==> src/rtl/rot_pkg.sv <==
// Shared definitions for the multi-cycle rotate-left engine: word width, FSM
// encoding and a reference rotate helper.
package rot_pkg;

    localparam int WORD_W     = 32;
    localparam int WORD_AMT_W = $clog2(WORD_W);

    typedef enum logic [1:0] {
        IDLE = 2'd0,
        ROT  = 2'd1,
        HOLD = 2'd2
    } rot_state_t;

    // The doubled word shifted left leaves the rotated word in its upper half.
    function automatic logic [WORD_W-1:0] rotl(input logic [WORD_W-1:0]     word,
                                               input logic [WORD_AMT_W-1:0] n);
        logic [2*WORD_W-1:0] dbl;
        dbl = {word, word} << n;
        return dbl[2*WORD_W-1:WORD_W];
    endfunction

endpackage

==> src/rtl/rotleft_step.sv <==
// One binary-weighted rotate stage: rotates word_in left by 2^k when en is set.
// Shared by every step of the sequential engine, so k selects the stage weight.
module rotleft_step
    import rot_pkg::*;
#(
    parameter  int WIDTH = WORD_W,
    localparam int AMT_W = $clog2(WIDTH),
    localparam int K_W   = (AMT_W > 1) ? $clog2(AMT_W) : 1
) (
    input  logic [WIDTH-1:0] word_in,
    input  logic [K_W-1:0]   k,
    input  logic             en,
    output logic [WIDTH-1:0] word_out
);

    always_comb begin
        word_out = word_in;
        for (int i = 0; i < AMT_W; i++) begin
            if (en && (k == K_W'(i))) begin
                word_out = (word_in << (1 << i)) | (word_in >> (WIDTH - (1 << i)));
            end
        end
    end

endmodule

==> src/rtl/rotleft_seq.sv <==
// Sequential rotate-left engine: accepts a word and amount, applies one
// power-of-two rotate per clock (amount LSB first), then holds the result.
//
//   state | meaning
//   IDLE  | waiting for a request, in_ready=1
//   ROT   | stepping through amount bits k=0..AMT_W-1, no handshakes
//   HOLD  | result on res, out_valid=1, in_ready follows out_ready
module rotleft_seq
    import rot_pkg::*;
#(
    parameter  int WIDTH = WORD_W,
    localparam int AMT_W = $clog2(WIDTH)
) (
    input  logic             clk,
    input  logic             rst,
    input  logic             in_valid,
    output logic             in_ready,
    input  logic [WIDTH-1:0] inp,
    input  logic [AMT_W-1:0] amt,
    output logic             out_valid,
    input  logic             out_ready,
    output logic [WIDTH-1:0] res
);

    localparam int K_W = (AMT_W > 1) ? $clog2(AMT_W) : 1;
    localparam logic [K_W-1:0] K_LAST = K_W'(AMT_W - 1);

    rot_state_t       state_q, state_d;
    logic [WIDTH-1:0] w_q, w_d;
    logic [AMT_W-1:0] a_q, a_d;
    logic [K_W-1:0]   k_q, k_d;

    logic [WIDTH-1:0] step_word;
    logic             accept;

    rotleft_step #(
        .WIDTH (WIDTH)
    ) u_step (
        .word_in  (w_q),
        .k        (k_q),
        .en       (a_q[k_q]),
        .word_out (step_word)
    );

    // in_ready is the only output with a combinational input dependency.
    assign out_valid = (state_q == HOLD);
    assign in_ready  = (state_q == IDLE) || ((state_q == HOLD) && out_ready);
    assign res       = w_q;
    assign accept    = in_valid && in_ready;

    always_comb begin
        state_d = state_q;
        w_d     = w_q;
        a_d     = a_q;
        k_d     = k_q;
        unique case (state_q)
            IDLE: begin
                if (accept) begin
                    state_d = ROT;
                    w_d     = inp;
                    a_d     = amt;
                    k_d     = '0;
                end
            end
            ROT: begin
                w_d = step_word;
                k_d = k_q + K_W'(1);
                if (k_q == K_LAST) begin
                    state_d = HOLD;
                    k_d     = '0;
                end
            end
            HOLD: begin
                if (out_ready) begin
                    state_d = IDLE;
                end
                // Back-to-back: a new request rides the draining handshake.
                if (accept) begin
                    state_d = ROT;
                    w_d     = inp;
                    a_d     = amt;
                    k_d     = '0;
                end
            end
            default: begin
                state_d = IDLE;
            end
        endcase
    end

    always_ff @(posedge clk) begin
        if (rst) begin
            state_q <= IDLE;
            w_q     <= '0;
            a_q     <= '0;
            k_q     <= '0;
        end else begin
            state_q <= state_d;
            w_q     <= w_d;
            a_q     <= a_d;
            k_q     <= k_d;
        end
    end

endmodule

==> config.mk <==
export PLATFORM = asap7
export DESIGN_NAME = rotleft_seq
export DESIGN_NICKNAME = d
export VERILOG_FILES = /design/src/rtl/rot_pkg.sv /design/src/rtl/rotleft_step.sv /design/src/rtl/rotleft_seq.sv
export SDC_FILE = /design/constraint.sdc
export NUM_CORES = 1
export LEC_CHECK = 0
export ABC_AREA = 1
export BUFFER_PORTS_ARGS = -buffer_cell BUFx4_ASAP7_75t_R
export CAP_MARGIN = 20
export CORE_ASPECT_RATIO = 0.7
export CORE_MARGIN = 0.75
export CORE_UTILIZATION = 40
export CORNER = WC
export CTS_CLUSTER_SIZE = 10
export DETAILED_ROUTE_END_ITERATION = 10
export GPL_ROUTABILITY_DRIVEN = 0
export PLACE_DENSITY = 0.62
export SETUP_SLACK_MARGIN = 2.0
export SYNTH_ARGS = -nofsm -noshare
export SYNTH_HDL_FRONTEND = slang
export SYNTH_SLANG_ARGS = --single-unit
==> constraint.sdc <==
# times in ps, capacitances in fF
create_clock -name clk -period 1050 [get_ports clk]
set_clock_uncertainty 15 [all_clocks]
set_input_delay 52.5 -clock clk [delete_from_list [all_inputs] [get_ports clk]]
set_output_delay 52.5 -clock clk [all_outputs]
set_load 5 [all_outputs]
Word level (Yosys, flattened, before mapping)
Index checks and enable logic that the tools add are counted.
{ "classes": {"addsub": 1, "n_lt_le_gt_ge": 1, "n_eq_ne": 11, "mux": 17, "bitwise_logic": 5, "n_reduce_logical": 16} }
{ "ops": {"columns": ["cell", "count"], "rows": [
  ["32-bit two-way mux", 6],
  ["32-bit case mux with 2 select lines", 1],
  ["32-bit by 1-bit OR with 32-bit output", 1],
  ["32-bit by 16-bit OR with 32-bit output", 1],
  ["32-bit by 2-bit OR with 32-bit output", 1],
  ["32-bit by 4-bit OR with 32-bit output", 1],
  ["32-bit by 8-bit OR with 32-bit output", 1],
  ["2-bit two-way mux", 4],
  ["1-bit logical AND", 7],
  ["3-bit by 2-bit equality test with 1-bit output, second input constant", 2],
  ["3-bit two-way mux", 2],
  ["6-bit by 1-bit inequality test with 1-bit output, second input constant", 1],
  ["2-bit case mux with 3 select lines", 1],
  ["3-bit case mux with 2 select lines", 1],
  ["3-bit AND reduction", 2],
  ["3-bit by 4-bit < comparator with 1-bit output, second input constant", 1],
  ["2-bit inequality test, second input constant", 2],
  ["2-bit AND reduction", 2],
  ["3-bit by 1-bit adder with 3-bit output, second input constant", 1],
  ["1-bit binary-select mux with 3-bit select", 1],
  ["3-bit by 1-bit equality test with 1-bit output, second input constant", 1],
  ["3-bit equality test, second input constant", 1],
  ["3-bit logical NOT", 1],
  ["3-bit by 1-bit inequality test with 1-bit output, second input constant", 1],
  ["8 further kinds", 8]
]} }
{ "totals": {"register_bits": 42, "wordCells": 55} }

Logic depth before layout (Yosys ltp)
Gate-level depths: netlist of the first run.
{ "depth": {"word_depth": 9, "ltp_mapped": 11, "depth_no_buf": 9} }

Modules after synthesis
Synthesis of the first run repeated with hierarchy kept, for this count alone.
{ "hier_totals": {"cells_unflattened": 716, "hier_area_um2": 80.627} }
{ "modules_own_cells": {"columns": ["mod", "n_inst", "cells_each", "area_each_um2", "seq_area_each_um2"], "rows": [
  ["rotleft_seq", 1, 344, 42.238, 12.247],
  ["rotleft_step", 1, 372, 38.389, 0.000]
]} }

Least setup slack after synthesis of the first run
No wires, ideal clock.
{ "synth_path": {"path_kind": "reg-to-reg", "startpoint": "register k_q[0]", "endpoint": "register w_q[0], in the netlist res[0]", "setup_ps": 30.0, "t_arrival_ps": 413.2, "required_ps": 1005.0, "setup_slack_ps": 591.7, "stages_incl_launch_ff": 11, "path_cell_list": "DFFHQNx1 BUFx4f NOR2x2 OAI21x1 AO21x1 BUFx3 AOI21x1 INVx2 BUFx2 AO21x1 AOI21x1"} }
{ "synth_between": {"elab_chain_cells": 8} }
{ "synth_rtl": {"columns": ["item", "line", "rtl"], "rows": [
  ["start, declared", "rotleft_seq.sv:31", "logic [K_W-1:0] k_q, k_d;"],
  ["start signal, assigned", "rotleft_seq.sv:101", "k_q <= k_d;"],
  ["1-bit binary-select mux with 3-bit select", "rotleft_seq.sv:41", ".en (a_q[k_q]),"],
  ["1-bit two-way mux (implied by the code)", "rotleft_seq.sv:41", null],
  ["1-bit logical AND", "rotleft_step.sv:19", "if (en && (k == K_W'(i))) begin"],
  ["32-bit two-way mux (4 in series)", "rotleft_step.sv:19", null],
  ["32-bit case mux with 2 select lines", "rotleft_seq.sv:56", "unique case (state_q)"],
  ["end signal, assigned", "rotleft_seq.sv:99", "w_q <= w_d;"],
  ["end, declared", "rotleft_seq.sv:29", "logic [WIDTH-1:0] w_q, w_d;"]
]} }
Several ways; a longest one is shown, not always the timed one. The select of a mux whose other input is x is not followed.
A chain may end at the register's enable or synchronous reset.

Worst setup path in the final report of the first run
{ "layout_path": {"startpoint": "register k_q[1]", "endpoint": "register w_q[28], in the netlist res[28]"} }
The elaborated chain is that of the path after synthesis.

==> results of run 1 <==
## state kept, by name, indices dropped and copies added, names as in the netlist
signal and count:
state_q 2, res 32, a_q 5, k_q 3
## layout make-up
type | count | area (sq um) | area share (%)
clock buffers | 7 | 0.9185 | 1.224
clock inverters | 1 | 0.07290 | 0.09716
inverters | 51 | 2.318 | 3.090
multi-input cells | 404 | 46.22 | 61.60
flip-flops and latches | 42 | 12.28 | 16.36
well taps | 78 | 2.274 | 3.031
repair buffers | 119 | 10.95 | 14.59
## metal layers
metal	routed length [um]	global-route usage (%)
M4	208	3.199
M5	27	1.317
M3	748	18.52
M6	0	0
M7	0	0
M2	701	26.30
## power by group
part / switching (mW) / total [mW] / internal [mW] / leakage (nW)
registers: 0.00782 / 0.0529 / 0.0450 / 118
clock network: 0.0137 / 0.0270 / 0.0133 / 17.8
logic: 0.0528 / 0.0862 / 0.0327 / 755
total: 0.0743 / 0.166 / 0.0910 / 891
## placed cells by master (no fill, tap or decap), types with 8 or more instances in the layout
cell type,Yosys,routed
AND2x2,8,8
AO21x1,72,71
AOI211x1,32,32
AOI21x1,99,99
BUFx2,47,41
BUFx4,0,79
DFFHQNx1,42,40
INVx1,48,46
NAND2x1,36,36
NAND3x1,33,33
NOR2x1,11,11
OA21x2,36,36
OAI21x1,67,67
## worst max-delay path: stages, from the launching register on
cell and delay [ps]:
DFFHQNx2 165, AND2x2 68, NAND2x2 88, INVx2 121
NOR3x1 144, BUFx5 108, OAI21x1 26, NAND2x1 30
AOI21x1 20, OAI21x1 30, AOI21x1 18
## cell usage after synthesis
| master | count | share of area [%] |
|---|---|---|
| OR4x1 | 1 | 0.16 |
| NOR2x2 | 1 | 0.22 |
| NAND3x1 | 33 | 8.1 |
| BUFx3 | 8 | 1.1 |
| AO21x1 | 72 | 9.7 |
| NAND2x1 | 36 | 4.8 |
| BUFx4f | 3 | 0.54 |
| NAND2x2 | 1 | 0.22 |
| AND2x2 | 8 | 1.1 |
| INVx2 | 3 | 0.27 |
| INVx1 | 48 | 3.2 |
| OA211x2 | 3 | 0.54 |
| NOR3x1 | 1 | 0.25 |
| AOI21x1 | 99 | 18 |
| NOR2x1 | 11 | 1.5 |
| BUFx2 | 47 | 5.3 |
| AND3x1 | 3 | 0.40 |
| AOI211x1 | 32 | 8.6 |
| OA21x2 | 36 | 5.6 |
| DFFHQNx1 | 42 | 19 |
| OAI21x1 | 67 | 12 |
## stage by stage
step | worst slack (ps) | util [%] | instances | total power, mW
floorplan | 591.7 | - | 555 | 0.1204
global placement | 236.5 | 44.72 | 662 | 0.1383
detailed placement | 222.1 | 44.72 | 662 | 0.1390
CTS | 211.8 | 46.70 | 700 | 0.1664
finish | 195.5 | 46.79 | 702 | 0.1662
global route | 173.3 | 46.79 | 702 | 0.1721
## logic make-up after synthesis
kind of cell | count (synthesis)
AND/OR/NAND/NOR | 95
flip-flops | 42
AO/OA/AOI/OAI | 309
buffers and inverters | 109
## final timing paths
path                                 from    endpoint  slack [ps]
worst min register to register    res[15]     res[15]         104
worst min-delay path            out_ready  state_q[1]          14
worst max register to register     k_q[1]     res[28]         196
worst max-delay path               k_q[1]     res[28]         196
==> flow_summary.yaml, run 1 <==
status:
  status: "finished, final reports clean"
floorplanning:
  dieArea_sq_um: 204.1
  num_rows: 39
  die_y_um: 12.18
  die_x_um: 16.76
  initial_utilization_pct: 40.66
  top_level_ports: 75
  core_sq_um: 160.4
routing:
  drtIter0Drc: 72
  drtAntennaViolNets: 0
  remaining_drc_errors: 0
  num_vias: 5391
  firstDrtPassIters: 4
  wirelength_um: 1686
  wl_per_cell_um: 2.402
  viasPerCell: 7.679
clock_network:
  clock_sinks: 42
  clockBufferDepth: 2
  numCtsBuffers: 5
  post-cts-setup-buffers: 0
  htree_levels: 2
  cts_tree: "built"
  clk_latency_ps: 86
  hold_buffers: 30
  cts_resized: 0
  clk_root_buffer_cell: "BUFx4"
  clk_pin_slew_ps: 42
yosys:
  synth_nets: 596
  synth_comb_area_leader: "compound AO/OA/AOI/OAI gates"
  syn_avg_cell_area_sq_um: 0.1175
  synth-adder-area-share_pct: 0
  synthSimpleGateAreaFrac_pct: 16.75
  synth_compound_area_share_pct: 54.11
  synthXorXnorAreaFrac_pct: 0
  postSynthCellCount: 555
  ys_types: 21
  syn_area_sq_um: 65.20
  synth-seq-cells: 42
  ys_warn_count: 1
  synth_seq_area_share_pct: 18.78
critical_path:
  worst_r2r_path_depth: 10
  path_max_fanout: 35
  cp.required_ps: 1117
  timing_worst_setup_path_type: "reg -> reg"
  end_kind: "flop"
  crit_arrival_ps: 921
  crit_path_start_kind: "flop"
min_path:
  hold_class: "in -> reg"
  min_path_cells: 4
sta:
  period_needed_ps: 854.5
  grt_setup_unrepaired: "false"
  timing.slew.headroom_pct: 14.78
  hold_violations: 0
  whs_ps: 14.24
  fmax_ghz: 1.170
  worst_pin_slew_ps: 272.7
  slew_violations: 0
  tns_ps: 0
  setup_viol: 0
  post-route-period-util_pct: 81.38
finish:
  layout-drive-gt1-share_pct: 29.49
  n_antenna_cell: 0
  area_delta_synth_final_pct: 15.07
  fin_nets: 664
  fin_area_sq_um: 75.03
  fill_cells: 825
global_routing:
  grtUsageTotal_pct: 10.13
  grt_pass1_vias: 5025
  grt_max_degree: 46
  grt-ovfl-total: 0
  grt_pass1_wl_um: 2651
placed_design:
  io_buffers: 74
  placed_area_sq_um: 71.70
  hpwlAfterDp_um: 1250
pwr:
  peakVddDrop_v: 0.0006882
  p_leak_nw: 890.8
  p_per_area_nw_per_um2: 2215
job:
  maxCapViolations: 0
No activity file was read; power rests on OpenSTA's default activity.
==> run 2: changes to the inputs <==
- PLACE_DENSITY: 0.62 -> 0.64
- clock period: 1050 -> 780 ps (I/O delays scaled with it)
==> run 2 against run 1 <==
  * Non-clock buffer count up 6
  * Worst hold slack got worse by 9.8 ps
  * Sequential cell count unchanged
  * Critical path depth shrank 1
  * Combinational power is 36% higher
  * Largest cell class unchanged
  * Largest power group unchanged
==> flow_summary.yaml, run 2 (synthesized netlist as in run 1, its figures left out) <==
sta:
  timing.slew.headroom_pct: 13.89
  worst_pin_slew_ps: 275.5
  hold_violations: 0
  post-route-period-util_pct: 76.64
  tns_ps: 0
  fmax_ghz: 1.673
  grt_setup_unrepaired: "false"
  period_needed_ps: 597.8
  slew_violations: 0
  setup_viol: 0
floorplanning:
  dieArea_sq_um: 204.1
  core_sq_um: 160.4
  initial_utilization_pct: 40.66
  num_rows: 39
  top_level_ports: 75
  die_x_um: 16.76
  die_y_um: 12.18
clock_network:
  clockBufferDepth: 2
  numCtsBuffers: 5
  clk_latency_ps: 87
  hold_buffers: 32
  htree_levels: 2
  post-cts-setup-buffers: 0
  clk_root_buffer_cell: "BUFx4"
  cts_tree: "built"
  clock_sinks: 42
  clk_pin_slew_ps: 44
  cts_resized: 0
critical_path:
  rr_endpoint: "res[11]"
  crit_path_start_kind: "flop"
  cp.required_ps: 829
  crit_chain: "INVx2 -> NOR2x1 -> OAI21x1 -> AO21x2 -> BUFx2 -> AOI211x1 -> AOI21x1 -> OAI21x1 -> AOI21x1"
  max_stage_delay_ps: 129
  rrSetupSlack_ps: 182
  timing_worst_setup_path_type: "reg -> reg"
  worst_r2r_path_depth: 9
  crit_arrival_ps: 646
  end_kind: "flop"
  reg2reg_from: "k_q[0]"
  path_max_fanout: 32
  crit_slowest_cell: "DFFHQNx2"
global_routing:
  grt_pass1_wl_um: 2732
  grtUsageTotal_pct: 10.44
  grt_pass1_vias: 5027
  grt-ovfl-total: 0
  grt_max_degree: 36
routing:
  wl_per_cell_um: 2.455
  m4WireLength_um: 220
  viasPerCell: 7.928
  wl_m2_um: 717
  wirelength_um: 1738
  drtIter0Drc: 63
  remaining_drc_errors: 0
  drtAntennaViolNets: 0
  m3WireLength_um: 767
  top_layer: "M5"
  firstDrtPassIters: 3
  num_vias: 5613
min_path:
  hold_end: "res[23]"
  min_path_cells: 4
  hold_class: "in -> reg"
  min_from: "inp[23]"
pwr:
  p_int_mw: 0.1173
  peakVddDrop_v: 0.0009506
  switching_share_pct: 46.00
  total_power_mw: 0.2188
  power.share.clock_pct: 14.0
  p_leak_nw: 895.9
  p_switching_mw: 0.1007
  pwr-share-seq_pct: 32.5
  combPwrFrac_pct: 53.5
  p_per_area_nw_per_um2: 2904
placed_design:
  io_buffers: 74
  hpwlAfterDp_um: 1222
finish:
  area_delta_synth_final_pct: 15.59
  layout-drive-gt1-share_pct: 30.16
  largest_reg_flops: 32
  fin_nets: 670
  layout_commonest_cell: "AOI21x1"
  fill_cells: 846
  final_cell_mix: "99 x AOI21x1, 79 x BUFx4, 71 x AO21x1"
  n_antenna_cell: 0
job:
  maxCapViolations: 0
status:
  status: "finished, final reports clean"
[run 2: per-layer routing]
layer	vias up	GRT usage, %
M1	2086	-
M2	3069	27.30
M3	404	18.69
M4	54	3.275
M5	0	1.662
M6	0	0
M7	-	0
[run 2: cell type report]
class | instances | area [sq um] | area share [%]
multi-input combinational | 404 | 46.22 | 61.33
clock buffer | 7 | 0.6998 | 0.9286
timing repair buffer | 125 | 11.50 | 15.26
tap | 78 | 2.274 | 3.018
sequential | 42 | 12.28 | 16.29
inverter | 51 | 2.318 | 3.076
clock inverter | 1 | 0.07290 | 0.09673
[run 2: worst max-delay path: cells and delay by family (launching register included)]
kind / cells / cell delay, ps
AO/OA/AOI/OAI: 6 / 225
flip-flops: 1 / 129
buffers and inverters: 2 / 163
AND/OR/NAND/NOR: 1 / 27
[run 2: worst max path at each step]
| stage | from | endpoint | slack [ps] |
|---|---|---|---|
| global route | k_q[0] | res[11] | 160 |
| global placement | k_q[0] | res[12] | 196 |
| finish | k_q[0] | res[11] | 182 |
| detailed placement | k_q[0] | res[12] | 197 |
| floorplan | k_q[0] | res[0] | 322 |
| CTS | k_q[0] | res[11] | 189 |
[run 2: power by group through the flow]
stage,clock [mW],combinational [mW],sequential [mW]
4_1_cts,0.0307,0.117,0.0710
3_5_place_dp,0,0.115,0.0731
2_1_floorplan,0,0.0904,0.0714
3_3_place_gp,0,0.114,0.0730
6_report,0.0306,0.117,0.0711
5_1_grt,0.0328,0.122,0.0717
[run 2: per-stage QoR]
stage                     cell area [sq um]  worst slack, ps  utilization (%)  instances  hold WS [ps]
after global placement                71.97            196.1            44.88        664         76.66
after floorplan                       65.20            321.7                -        555         37.22
after detailed placement              71.97            197.3            44.88        664         77.11
after CTS                             75.07            188.6            46.82        704        0.4007
final                                 75.36            182.2            47.00        708         4.487
after global routing                  75.36            160.0            47.00        708         1.302
==> run 3: changes to the inputs <==
- clock period: 780 -> 532 ps (I/O delays scaled with it)
==> run 3 against run 2 <==
  * Setup slack lost 150 ps
  * Critical path type unchanged
  * Critical endpoint is now res[12]
  * Largest power group unchanged
  * Global-route usage grew 0.13 points
  * Worst hold slack lost 3.4 ps
==> flow_summary.yaml, run 3 (synthesized netlist as in run 1, its figures left out) <==
routing:
  drtIter0Drc: 82
  num_vias: 5710
  viasPerCell: 7.644
  remaining_drc_errors: 0
  drtAntennaViolNets: 0
  wl_per_cell_um: 2.313
  wirelength_um: 1728
  firstDrtPassIters: 3
critical_path:
  crit_arrival_ps: 554
  crit_path_start_kind: "flop"
  path_max_fanout: 32
  timing_worst_setup_path_type: "reg -> reg"
  end_kind: "flop"
  cp.required_ps: 583
floorplanning:
  dieArea_sq_um: 204.1
  initial_utilization_pct: 40.66
  top_level_ports: 75
  die_x_um: 16.76
  core_sq_um: 160.4
  num_rows: 39
  die_y_um: 12.18
global_routing:
  grt-busiest-layer: "M2"
  grt_max_degree: 34
  grt-ovfl-total: 0
  grt_use_m2_pct: 27.82
  m4_usage_pct: 3.639
  grtUsageTotal_pct: 10.57
  grt_pass1_vias: 5264
  use_m3_pct: 18.93
  grt_pass1_wl_um: 2774
sta:
  tns_ps: 0
  timing.slew.headroom_pct: 20.73
  worst_pin_slew_ps: 253.7
  grt_setup_unrepaired: "false"
  post-route-period-util_pct: 94.43
  period_needed_ps: 502.4
  setup_viol: 0
  hold_violations: 0
  fmax_ghz: 1.991
  slew_violations: 0
pwr:
  p_per_area_nw_per_um2: 4136
  total_power_mw: 0.3255
  peakVddDrop_v: 0.001239
  p_leak_nw: 953.8
finish:
  fill_cells: 884
  fin_nets: 709
  layout_commonest_cell: "AOI21x1"
  final_cell_mix: "99 x AOI21x1, 79 x BUFx4, 76 x BUFx2"
  area_delta_synth_final_pct: 20.71
  layout-drive-gt1-share_pct: 34.23
  n_antenna_cell: 0
  largest_reg_flops: 32
clock_network:
  clock_sinks: 42
  clk_pin_slew_ps: 43
  clk_root_buffer_cell: "BUFx4"
  clk_latency_ps: 87
  clockBufferDepth: 2
  cts_tree: "built"
  post-cts-setup-buffers: 0
  numCtsBuffers: 5
  cts_resized: 0
  htree_levels: 2
  hold_buffers: 66
status:
  status: "finished, final reports clean"
placed_design:
  hpwlAfterDp_um: 1256
  io_buffers: 74
min_path:
  hold_class: "in -> reg"
job:
  maxCapViolations: 0
==> run 3: cell count changes in the layout (fill, tap and decap cells not counted), sizes merged <==
cell | before | now
BUF | 132 | 170
INV | 52 | 53
==> run 3: path summary, 6_finish.rpt <==
kind	endpoint	slack (ps)	cells past startpoint	start
worst max-delay path	res[12]	30	9	k_q[0]
worst min-delay path	res[31]	1	4	inp[31]
worst max register to register	res[12]	30	9	k_q[0]
worst min register to register	res[21]	106	2	res[21]
==> run 3: layout make-up <==
type,count,area (sq um),share of cell area (%)
multi-input combinational,404,46.22,58.73
timing repair buffer,164,14.84,18.86
sequential,42,12.28,15.60
inverter,51,2.318,2.946
tap,78,2.274,2.890
clock buffer,6,0.6269,0.7966
clock inverter,2,0.1458,0.1853
==> run 3: where the power goes <==
group	internal [mW]	total, mW	switching [mW]
combinational	0.0696	0.176	0.106
clock	0.0173	0.0447	0.0274
sequential	0.0887	0.105	0.0158
total	0.176	0.325	0.149
==> run 3: worst max-delay path, cell delays in order (launching register included) <==
cell      delay (ps)
DFFHQNx2         133
INVx2             41
NOR2x1            26
OAI21x1           35
AO21x2            49
BUFx6f            60
AOI211x1          37
AOI21x1           33
OAI21x1           24
AOI21x1           20
==> run 3: layer usage <==
| metal | wire (um) | vias to the layer above |
|---|---|---|
| M7 | 0 | - |
| M6 | 0 | 0 |
| M5 | 23 | 0 |
| M4 | 208 | 46 |
| M3 | 755 | 399 |
| M2 | 741 | 3101 |
| M1 | - | 2164 |
==> run 3: metrics by stage <==
stage	instances	area, sq um	util (%)	hold WS, ps	setup slack [ps]
4_1_cts	746	78.63	49.04	0.09431	36.42
6_report	747	78.70	49.08	1.109	29.61
3_3_place_gp	672	73.05	45.55	64.00	52.36
2_1_floorplan	555	65.20	-	24.82	73.73
5_1_grt	747	78.70	49.08	2.179	8.082
3_5_place_dp	672	73.05	45.55	64.52	42.63
